$ cat src/rtl/fifo_stream_reader.sv
// Drains a registered-output FIFO into a valid/ready stream through a 3-word skid buffer.
// Optional transfer counter enabled by defining FIFO_STREAM_READER_COUNT_EN.
module fifo_stream_reader #(
    parameter int data_word_size_g = 8,
    parameter int count_width_g    = 32
) (
    input  logic                        clk_i,
    input  logic                        rst_i,
    input  logic                        clk_en_i,
    input  logic                        fifo_r_empty_i,
    input  logic [data_word_size_g-1:0] fifo_r_data_i,
    output logic                        fifo_r_en_o,
    output logic [data_word_size_g-1:0] m_data_o,
    output logic                        m_valid_o,
    input  logic                        m_ready_i,
    output logic [count_width_g-1:0]    m_count_o
);

    logic [data_word_size_g-1:0] buf_q [3];
    logic [1:0] wr_ptr;
    logic [1:0] rd_ptr;
    logic [1:0] occ;
    logic       inflight;
    logic       capture;
    logic       transfer;

    function automatic logic [1:0] next_ptr(input logic [1:0] p);
        return (p == 2'd2) ? 2'd0 : p + 2'd1;
    endfunction

    // A read is only issued when the word it returns is guaranteed a free slot.
    assign fifo_r_en_o = ~rst_i & clk_en_i & ~fifo_r_empty_i &
                         (({1'b0, occ} + {2'b00, inflight}) < 3'd3);
    assign m_valid_o   = (occ != 2'd0);
    assign m_data_o    = m_valid_o ? buf_q[rd_ptr] : '0;
    assign capture     = clk_en_i & inflight;
    assign transfer    = clk_en_i & m_valid_o & m_ready_i;

    always_ff @(posedge clk_i or posedge rst_i) begin
        if (rst_i) begin
            for (int i = 0; i < 3; i++) begin
                buf_q[i] <= '0;
            end
            wr_ptr   <= 2'd0;
            rd_ptr   <= 2'd0;
            occ      <= 2'd0;
            inflight <= 1'b0;
        end else if (clk_en_i) begin
            inflight <= fifo_r_en_o;
            if (capture) begin
                buf_q[wr_ptr] <= fifo_r_data_i;
                wr_ptr        <= next_ptr(wr_ptr);
            end
            if (transfer) begin
                rd_ptr <= next_ptr(rd_ptr);
            end
            case ({capture, transfer})
                2'b10:   occ <= occ + 2'd1;
                2'b01:   occ <= occ - 2'd1;
                default: occ <= occ;
            endcase
        end
    end

`ifdef FIFO_STREAM_READER_COUNT_EN
    logic [count_width_g-1:0] count_q;

    always_ff @(posedge clk_i or posedge rst_i) begin
        if (rst_i) begin
            count_q <= '0;
        end else if (transfer) begin
            count_q <= count_q + 1'b1;
        end
    end

    assign m_count_o = count_q;
`else
    assign m_count_o = '0;
`endif

endmodule

$ cat config.mk
export PLATFORM = ihp-sg13g2
export DESIGN_NAME = fifo_stream_reader
export DESIGN_NICKNAME = d
export VERILOG_FILES = /design/src/rtl/fifo_stream_reader.sv
export SDC_FILE = /design/constraint.sdc
export NUM_CORES = 1
export LEC_CHECK = 0
export BUFFER_PORTS_ARGS = -buffer_cell sg13g2_buf_2
export CAP_MARGIN = 40
export CORE_ASPECT_RATIO = 1.4
export CORE_MARGIN = 22
export CORE_UTILIZATION = 40
export DETAILED_ROUTE_END_ITERATION = 8
export GPL_ROUTABILITY_DRIVEN = 0
export PLACE_DENSITY = 0.65
export SYNTH_ARGS = -nofsm -noshare
export SYNTH_HDL_FRONTEND = slang
export SYNTH_SLANG_ARGS = --single-unit
$ cat constraint.sdc
create_clock -name clk_i -period 2 [get_ports clk_i]
set_input_delay 0.1 -clock clk_i [delete_from_list [all_inputs] [get_ports clk_i]]
set_output_delay 0.1 -clock clk_i [all_outputs]
set_load 0.01 [all_outputs]
# --- Yosys cells after proc, flatten, opt, wreduce, memory -nomap -nowiden ---
# Index checks and enable logic that the tools add are counted.
totals:
  reg_bits: 31
  in_bits: 13
  out_inout_bits: 42
  word_cells: 46
classes:
  addsub: 5
  magnitude_cmp: 4
  n_eq_ne: 4
  muxes: 10
  bitwise_logic: 10
  reduce_logical: 6
ops:
  columns: ["cell", "count"]
  rows:
  - ["$mux W8", 4]
  - ["$bwmux W24", 1]
  - ["$bmux W8 S2", 1]
  - ["$demux W8 S2", 1]
  - ["$add A2 B1 Y2 const B", 3]
  - ["$and A1 B1 Y1", 6]
  - ["$eq A2 B2 Y1 const B", 3]
  - ["$ge A3 B3 Y1 const B", 2]
  - ["$not A2 Y3", 2]
  - ["$reduce_and A2 Y1", 3]
  - ["$mux W2", 2]
  - ["$pmux W2 S2", 1]
  - ["$reduce_bool A2 Y1", 2]
  - ["$add A2 B1 Y3", 1]
  - ["$lt A3 B1 Y1 const B", 1]
  - ["$lt A3 B2 Y1 const B", 1]
  - ["$eq A2 B1 Y1 const B", 1]
  - ["$not A1 Y1", 2]
  - ["$sub A2 B1 Y2 const B", 1]
  - ["$logic_and A1 B1 Y1", 1]

# --- Depth between registers and ports, before layout ---
# Gate-level depths: netlist of the first run.
logic_depth:
  depth_word: 6
  mapped_depth: 4
  mapped_depth_nobuf: 3

# --- Worst setup path after synthesis of the first run ---
# OpenSTA, ideal clock, no wires.
synth_path:
  path_kind: "reg2reg"
  from: "register inflight"
  to: "register buf_q[10] (netlist bit)"
  setup_ns: 0.122
  arrival_ns: 0.807
  required_time_ns: 1.878
  slack_ns: 1.071
  stages_incl_launch_ff: 5
  n_path_buf: 1
  period_less_slack_ns: 0.929
  path_cell_list: "dfrbpq_1 > buf_8 > nand2_2 > nor3_2 > mux2_1"
synth_between:
  elab_chain_cells: 2
synth_lines:
  columns: ["item", "line", "source"]
  rows:
  - ["start: declaration", "23", "logic inflight;"]
  - ["start signal: assignment", "49", "inflight <= fifo_r_en_o;"]
  - ["$and A1 B1 Y1", "36", "assign capture = clk_en_i & inflight;"]
  - ["$reduce_and A2 Y1 (no source line)", null, null]
  - ["end signal: indexed assignment", "51", "buf_q[wr_ptr] <= fifo_r_data_i;"]
  - ["end: declaration", "19", "logic [data_word_size_g-1:0] buf_q [3];"]
# No other way between the ends.
# A chain may end at the register's enable or synchronous reset.

# --- Worst setup path after layout of the first run ---
layout_path:
  from: "register rd_ptr[1]"
  to: "output m_data_o[1]"
layout_between:
  elab_chain_cells: 5
layout_lines:
  columns: ["item", "line", "source"]
  rows:
  - ["start: declaration", "21", "logic [1:0] rd_ptr;"]
  - ["start signal: assignment", "55", "rd_ptr <= next_ptr(rd_ptr);"]
  - ["$not A2 Y3 (not written as such)", "35", "assign m_data_o = m_valid_o ? buf_q[rd_ptr] : '0;"]
  - ["$bmux W8 S2", "35", null]
  - ["$mux W8 (not written as such) (2 in series)", "35", null]
  - ["$mux W8", "35", null]
  - ["end: declaration", "13", "output logic [data_word_size_g-1:0] m_data_o,"]
# No other way between the ends. The select of a mux whose other input is x is not followed.

==> flow_metrics.tcl, run 1 <==
set metrics [dict create \
    synth_comb_area_leader "multiplexers" \
    grt_first_pass_wirelength_um 8110 \
    worstPathMaxFanout 8 \
    die_y_um 145 \
    final_area_um2 3250 \
    nWellTaps 0 \
    cts.path.max_buffers 2 \
    ys_types 22 \
    synth_warnings 1 \
    route.vias.total 1023 \
    drtIter0Drc 40 \
    postRouteAntennaNets 0 \
    dp_hpwl_um 4310 \
    slowest_stage "buf_1" \
    cts_made_buffers 9 \
    slowest_delay_ns 0.25 \
    layout-drive-gt1-share_pct 19.8 \
    final_util_pct 46.3 \
    hold_class "primary input to flip-flop" \
    synth_compound_area_share_pct 6.02 \
    drcViolationCount 0 \
    clkSinkCount 31 \
    ctsRootBufferMaster "buf_4" \
    ios 55 \
    worstPathArrival_ns 1.14 \
    critPathLaunchType "flip-flop" \
    fmax_mhz 808 \
    tightestPinTransition_ns 0.400 \
    cp_cell_sequence "buf_1, mux2_1, a22oi_1, nor2_1, buf_2" \
    worst_ep_required_time_ns 1.90 \
    ys_seq_elements 31 \
    clk_latency_ns 0.21 \
    reg2reg_slack_ns 0.79 \
    slew_violations 0 \
    core-area_um2 7030 \
    period_minus_slack_ns 1.24 \
    p_leak_nw 254 \
    r2r_start "inflight" \
    whs_ns 0.0921 \
    synth_xor_area_share_pct 0.503 \
    r2r.worst_path.cells 4 \
    place_ws_ns 0.776 \
    end_kind "output pin" \
    wl_metal2_um 2860 \
    skew_ns 0.00293 \
    wl_metal3_um 2450 \
    ys_seq_area_share_pct 52.6 \
    dieArea_um2 16700 \
    setup_violations 0 \
    port_buffers 22 \
    htreeDepth 3 \
    syn_inst 149 \
    synth.area.mux_share_pct 22.0 \
    rsz0062_at_grt "false" \
    place_area_um2 3120 \
    ctsResizeCount 0 \
    cts_hold_buffers 0 \
    antennaDiodeCount 0 \
    syn_area_um2 2890 \
    worst-setup-path-type "flip-flop to output pin" \
    drv_fanout 0 \
    nNetsFinal 201 \
    tns_ns 0 \
    irDropWorstVdd_mv 3.20 \
    die_w_um 116 \
    fin_crit_sh_pct 61.8 \
    grt_pass1_vias 1161 \
    vias_per_cell 5.47 \
    placed_cells 177 \
    track_usage_pct 4.58 \
    synth-simple-area-share_pct 8.23 \
    dr_wl_metal4_um 26 \
    grt_start_max_net_pins 9 \
    cts_tree "built" \
    grt.overflow.total 0 \
    final-instance-count-excl-fill 187 \
    hold_viol 0 \
    area_growth_pct 12.6 \
    wirelength_um 5340 \
    path_clk_slew_ns 0.04 \
    syn_avg_cell_area_um2 19.4 \
    total_power_mw 2.12 \
    relSlewSlack_pct 84.1 \
    p_per_area_nw_per_um2 653 \
    rr_endpoint "buf_q[8]" \
    firstDrtPassIters 4 \
    start_util_pct 41.1 \
    cts_setup_buffers 0 \
    rows 26 \
    antenna_found_initial 0 \
    critPathCapture "m_data_o[1]" \
    crit_start "rd_ptr[1]" \
    maxCapViolations 0 \
    fin_ws_ns 0.763 \
    wl_per_cell_um 28.6 \
    status "completed" \
]
-- final cells by class --
class,instances,area (µm²)
Clock buffer,9,131
Clock inverter,1,5.44
Fill cell,398,3780
Inverter,7,38.1
Multi-Input combinational cell,76,1060
Sequential cell,31,1520
Tie cell,32,232
Timing Repair Buffer,31,265
-- worst min-delay path by stage --
stage	startpoint	endpoint	slack [ns]	cells after the start
after CTS	fifo_r_data_i[2]	buf_q[18]	0.08	2
after global routing	fifo_r_data_i[1]	buf_q[1]	0.07	2
after floorplan	clk_en_i	occ[0]	0.21	2
after detailed placement	fifo_r_data_i[1]	buf_q[17]	0.31	2
final	fifo_r_data_i[1]	buf_q[9]	0.09	2
after global placement	fifo_r_data_i[1]	buf_q[1]	0.31	2
-- layout by cell type (no fill, tap or decap), drive strengths merged --
master,Yosys,layout
nor3,4,4
nand3,2,2
tielo,1,32
xnor2,1,1
dfrbpq,31,31
a21oi,1,1
mux2,35,35
o21ai,3,3
buf,34,40
nand3b,2,2
a22oi,8,8
nand2,2,2
and3,1,1
nor2,11,11
a21o,4,4
inv,7,8
nor2b,2,2
-- critical path, delay by kind of cell, from the launching register on --
kind / cells / cell delay, ns
buf+inv: 2 / 0.35
mux: 1 / 0.22
flops: 1 / 0.21
compound gates: 1 / 0.09
simple gates: 1 / 0.06
-- cells by family (layout without fill, tap and decap cells) --
group / Yosys count / count (layout)
multiplexers: 35 / 35
buffers and inverters: 41 / 48
other: 1 / 32
AND/OR/NAND/NOR: 24 / 24
AO/OA/AOI/OAI: 16 / 16
XOR/XNOR: 1 / 1
flip-flops: 31 / 31
-- cell usage after synthesis --
library cell,count,area [µm²]
a21o_1,4,50.8
a21oi_1,1,9.07
a22oi_1,8,86.8
and3_1,1,12.7
buf_1,33,240
buf_8,1,23.6
dfrbpq_1,31,1520
inv_1,7,38.1
mux2_1,35,635
nand2_1,1,7.26
nand2_2,1,10.9
nand3_1,2,18.1
nand3b_1,2,25.4
nor2_1,10,72.6
nor2_2,1,10.9
nor2b_1,1,9.07
nor2b_2,1,12.7
nor3_1,1,9.07
nor3_2,3,49.0
o21ai_1,3,27.2
tielo,1,7.26
xnor2_1,1,14.5
-- registers in the layout (all words and copies together), names as in the netlist --
signal / flops
buf_q: 24
inflight: 1
occ: 2
rd_ptr: 2
wr_ptr: 2
-- routing by layer --
metal | global-route usage [%] | part of all wire [%] | up-vias
Metal1 | - | - | 553
Metal2 | 11.7 | 54 | 460
Metal3 | 7.20 | 46 | 10
Metal4 | 0 | 0.49 | 0
Metal5 | 0 | 0 | -
-- where the power goes --
| group | switching (mW) | internal [mW] |
|---|---|---|
| registers | 0.103 | 1.20 |
| clock network | 0.141 | 0.166 |
| logic | 0.222 | 0.293 |
Note: power is estimated with default switching activity, not from simulation.
==> run 2: changes to the inputs <==
==> constraint.sdc (replaced) <==
create_clock -name clk_i -period 1.2 [get_ports clk_i]
set_input_delay 0.06 -clock clk_i [delete_from_list [all_inputs] [get_ports clk_i]]
set_output_delay 0.06 -clock clk_i [all_outputs]
set_load 0.01 [all_outputs]
==> run 2 against run 1 <==
Net effect: via count up 7.1%; sequential power increased by 68%; clock skew increased by 0.0012 ns; critical endpoint unchanged; non-clock buffer count is 4 higher; flip-flop and latch count unchanged; highest routed layer unchanged; sequential share of layout area shrank 0.94 points; core utilization rose by 0.96 points; critical path depth unchanged.
==> flow_metrics.tcl, run 2 (synthesis results as in run 1) <==
set metrics [dict create \
    cts_tree "built" \
    skew_ns 0.00411 \
    setup_violations 0 \
    firstDrtPassIters 4 \
    p_int_mw 2.78 \
    regArea_um2 1520 \
    grt_first_pass_wirelength_um 8250 \
    critPathLaunchType "flip-flop" \
    power.share.sequential_pct 60.8 \
    p_comb_share_pct 24.8 \
    largest_reg_flops 24 \
    wl_per_cell_um 28.8 \
    pwr-share-clk_pct 14.4 \
    port_buffers 22 \
    grt_pass1_vias 1176 \
    nNetsFinal 205 \
    layout-drive-gt1-share_pct 22.0 \
    cts_setup_buffers 0 \
    final_cell_mix "mux2_1, tielo, dfrbpq_1, buf_2, nor2_1" \
    start_util_pct 41.1 \
    dp_hpwl_um 4420 \
    drtIter0Drc 45 \
    fin_crit_sh_pct 91.2 \
    clkSinkCount 31 \
    dieArea_um2 16700 \
    fmax_mhz 914 \
    top_register "buf_q" \
    rsz0062_at_grt "false" \
    tns_ns 0 \
    p_leak_nw 246 \
    grt_start_max_net_pins 9 \
    hold_class "primary input to flip-flop" \
    drcViolationCount 0 \
    nWellTaps 0 \
    die_w_um 116 \
    end_kind "output pin" \
    p_per_area_nw_per_um2 1080 \
    vias_per_cell 5.74 \
    relSlewSlack_pct 91.2 \
    htreeDepth 3 \
    hold_viol 0 \
    slew_violations 0 \
    rows 26 \
    period_minus_slack_ns 1.09 \
    maxCapViolations 0 \
    cts.path.max_buffers 2 \
    ios 55 \
    core-area_um2 7030 \
    area_growth_pct 14.9 \
    clk_latency_ns 0.22 \
    antenna_found_initial 0 \
    track_usage_pct 4.69 \
    worstPathArrival_ns 1.03 \
    power.switching_mw 0.800 \
    worstPathMaxFanout 8 \
    worst-setup-path-type "flip-flop to output pin" \
    whs_ns 0.0530 \
    wirelength_um 5500 \
    path_clk_slew_ns 0.04 \
    grt.overflow.total 0 \
    p_sw_share_pct 22.3 \
    ctsRootBufferMaster "buf_4" \
    filler_cell_count 430 \
    tightestPinTransition_ns 0.221 \
    cts_made_buffers 9 \
    irDropWorstVdd_mv 2.68 \
    die_y_um 145 \
    status "completed" \
    drv_fanout 0 \
    antennaDiodeCount 0 \
    postRouteAntennaNets 0 \
    layout_commonest_cell "mux2_1" \
    route.vias.total 1096 \
    multiInputGateArea_um2 1060 \
    worst_ep_required_time_ns 1.14 \
]
run 2: what timing repair did:
action	4_1_cts	5_1_grt
endpoints found under the hold margin	0	0
hold buffers	0	0
setup endpoints to repair	0	5
gates resized for setup	0	1
run 2: final cells by class:
| class | instances | area share, % |
|---|---|---|
| clock buffers | 9 | 3.94 |
| clock inverters | 1 | 0.164 |
| flip-flops and latches | 31 | 45.8 |
| tie cells | 32 | 7.00 |
| repair buffers | 35 | 10.0 |
| inverters | 7 | 1.15 |
| multi-input cells | 76 | 32.0 |
run 2: worst max-delay path, stage by stage (launching register included):
cell and delay (ns):
dfrbpq_1 0.22, buf_2 0.17, mux2_1 0.19, a22oi_1 0.09, nor2_1 0.05, buf_2 0.09
run 2: metrics by stage:
| stage | util, % | instance area [µm²] | cells | setup slack [ns] | total power, mW |
|---|---|---|---|---|---|
| 2_1_floorplan | - | 3110 | 180 | 0.271 | 2.80 |
| 5_1_grt | 47.2 | 3320 | 191 | 0.0170 | 3.74 |
| 4_1_cts | 47.2 | 3320 | 191 | 0.0794 | 3.59 |
| 3_3_place_gp | 45.3 | 3180 | 181 | 0.226 | 3.03 |
| 3_5_place_dp | 45.3 | 3180 | 181 | 0.183 | 3.07 |
| 6_report | 47.2 | 3320 | 191 | 0.105 | 3.58 |
run 2: routing by layer:
layer,track usage (%),wire (µm),vias up
Metal3,7.30,2530,22
Metal5,0,0,-
Metal4,0,73,0
Metal2,12.1,2900,515
Metal1,-,-,559
run 2: final timing paths:
| check | start | end | slack [ns] | cells past startpoint |
|---|---|---|---|---|
| setup reg to reg | inflight | buf_q[15] | 0.17 | 4 |
| min in group asynchronous | rst_i | occ[1] | 0.21 | 2 |
| hold / removal | fifo_r_data_i[1] | buf_q[17] | 0.05 | 2 |
| max in group asynchronous | rst_i | buf_q[7] | 0.68 | 4 |
| hold reg to reg | buf_q[1] | buf_q[1] | 0.32 | 1 |
| setup / recovery | rd_ptr[1] | m_data_o[1] | 0.11 | 5 |
run 2: power groups by stage:
stage / Combinational [mW] / Sequential (mW) / Clock [mW]
CTS: 0.883 / 2.18 / 0.524
global route: 0.968 / 2.21 / 0.567
detailed placement: 0.874 / 2.20 / 0
global placement: 0.855 / 2.17 / 0
finish: 0.888 / 2.18 / 0.515
floorplan: 0.676 / 2.13 / 0
==> run 3: changes to the inputs <==
--- a/config.mk
+++ b/config.mk
@@ -7,12 +7,14 @@
 export LEC_CHECK = 0
 export BUFFER_PORTS_ARGS = -buffer_cell sg13g2_buf_2
 export CAP_MARGIN = 40
+export CELL_PAD_IN_SITES_DETAIL_PLACEMENT = 0
+export CELL_PAD_IN_SITES_GLOBAL_PLACEMENT = 1
 export CORE_ASPECT_RATIO = 1.4
 export CORE_MARGIN = 22
 export CORE_UTILIZATION = 40
 export DETAILED_ROUTE_END_ITERATION = 8
 export GPL_ROUTABILITY_DRIVEN = 0
-export PLACE_DENSITY = 0.65
+export PLACE_DENSITY_LB_ADDON = 0.1
 export SYNTH_ARGS = -nofsm -noshare
 export SYNTH_HDL_FRONTEND = slang
 export SYNTH_SLANG_ARGS = --single-unit
==> run 3 against run 2 <==
Net effect: register-to-register slack got worse by 0.02 ns; combinational power is 3.7% lower; non-clock buffer count up 2; clock-buffer cell count did not move; flip-flop and latch count is the same; sequential power about the same; sequential share of layout area is 0.21 points higher; cell count is 1.0% higher; largest cell class unchanged.
==> flow_metrics.tcl, run 3 (synthesis results as in run 1) <==
set metrics [dict create \
    dp_hpwl_um 4650 \
    fmax_mhz 932 \
    hold_viol 0 \
    grt_first_pass_wirelength_um 8370 \
    wl_per_cell_um 28.9 \
    r2r_start "inflight" \
    port_buffers 22 \
    fin_ws_ns 0.127 \
    ctsRootBufferMaster "buf_4" \
    drtIter0Drc 49 \
    power.switching_mw 0.776 \
    power.share.sequential_pct 61.8 \
    worst_ep_required_time_ns 1.14 \
    cts_tree "built" \
    drcViolationCount 0 \
    reg2reg_slack_ns 0.15 \
    hold_class "primary input to flip-flop" \
    p_sw_share_pct 21.8 \
    p_leak_nw 244 \
    irDropWorstVdd_mv 3.93 \
    dieArea_um2 16700 \
    worstPathArrival_ns 1.01 \
    r2r.worst_path.cells 4 \
    start_util_pct 41.1 \
    period_minus_slack_ns 1.07 \
    die_y_um 145 \
    rsz0062_at_grt "false" \
    critPathLaunchType "flip-flop" \
    cts.path.max_buffers 2 \
    cts_made_buffers 9 \
    place_ws_ns 0.151 \
    postRouteAntennaNets 0 \
    area_growth_pct 14.5 \
    worstHoldStart "fifo_r_data_i[1]" \
    grt_pass1_vias 1181 \
    p_per_area_nw_per_um2 1070 \
    pwr-share-clk_pct 14.1 \
    total_power_mw 3.55 \
    clk_latency_ns 0.22 \
    path_clk_slew_ns 0.03 \
    maxCapViolations 0 \
    setup_violations 0 \
    nNetsFinal 207 \
    final_cell_mix "mux2_1, tielo, dfrbpq_1, buf_2, buf_1" \
    vias_per_cell 5.34 \
    largest_reg_flops 24 \
    rr_endpoint "buf_q[18]" \
    drv_fanout 0 \
    tns_ns 0 \
    whs_ns 0.0493 \
    antenna_found_initial 0 \
    relSlewSlack_pct 90.6 \
    die_w_um 116 \
    status "completed" \
    nWellTaps 0 \
    slew_violations 0 \
    cts_hold_buffers 0 \
    antennaDiodeCount 0 \
    hold_depth 2 \
    top_register "buf_q" \
    worst-setup-path-type "flip-flop to output pin" \
    crit_start "rd_ptr[1]" \
    firstDrtPassIters 4 \
    grt.overflow.total 0 \
    skew_ns 0.00233 \
    fin_crit_sh_pct 89.4 \
    hold_path_end "buf_q[17]" \
    rows 26 \
    clkSinkCount 31 \
    tightestPinTransition_ns 0.235 \
    grt_start_max_net_pins 9 \
    p_comb_share_pct 24.1 \
    wirelength_um 5570 \
    route.vias.total 1030 \
    layout_commonest_cell "mux2_1" \
    layout-drive-gt1-share_pct 21.2 \
    track_usage_pct 4.82 \
    worstPathMaxFanout 8 \
    p_int_mw 2.78 \
    ios 55 \
    core-area_um2 7030 \
    htreeDepth 3 \
    end_kind "output pin" \
]
run 3: cell types whose count changed in the layout (fill, tap and decap cells not counted), sizes merged:
cell and delta:
buf +2
run 3: how the worst max path moves through the flow:
stage	to	slack, ns	cells after the start
after global routing	m_data_o[3]	0.04	5
after global placement	buf_q[19]	0.17	4
final	m_data_o[3]	0.13	5
after CTS	m_data_o[1]	0.006	5
after detailed placement	buf_q[18]	0.15	4
after floorplan	buf_q[10]	0.27	4
run 3: worst max-delay path, cell delays in order (launching register included):
cell and delay (ns):
dfrbpq_2 0.25, buf_2 0.14, mux2_1 0.17, a22oi_1 0.09, nor2_1 0.05, buf_2 0.09
run 3: layer usage:
metal / GRT usage, % / wire length, µm / vias up
Metal3: 6.93 / 2200 / 10
Metal2: 13.1 / 3310 / 457
Metal5: 0 / 0 / -
Metal4: 0 / 63 / 0
Metal1: - / - / 563
run 3: power by group through the flow:
stage	logic, mW	registers (mW)	clock network [mW]
after floorplan	0.676	2.13	0
after global routing	0.940	2.23	0.559
after CTS	0.864	2.20	0.522
after global placement	0.843	2.20	0
final	0.855	2.20	0.503
after detailed placement	0.859	2.21	0
run 3: area by class of cell:
type,count,area (µm²)
multi-input combinational,76,1060
sequential,31,1520
clock inverter,1,5.44
timing repair buffer,37,319
tie,32,232
fill,439,3720
clock buffer,9,131
inverter,7,38.1
run 3: repair_timing:
action,in CTS,in global routing
setup buffers,0,1
setup endpoints to repair,0,8
gates resized for setup,0,1
run 3: through the flow:
stage	std cells	util (%)	instance area [µm²]
2_1_floorplan	180	-	3110
3_3_place_gp	182	45.0	3160
3_5_place_dp	182	45.0	3160
4_1_cts	192	46.9	3300
5_1_grt	193	47.1	3310
6_report	193	47.1	3310
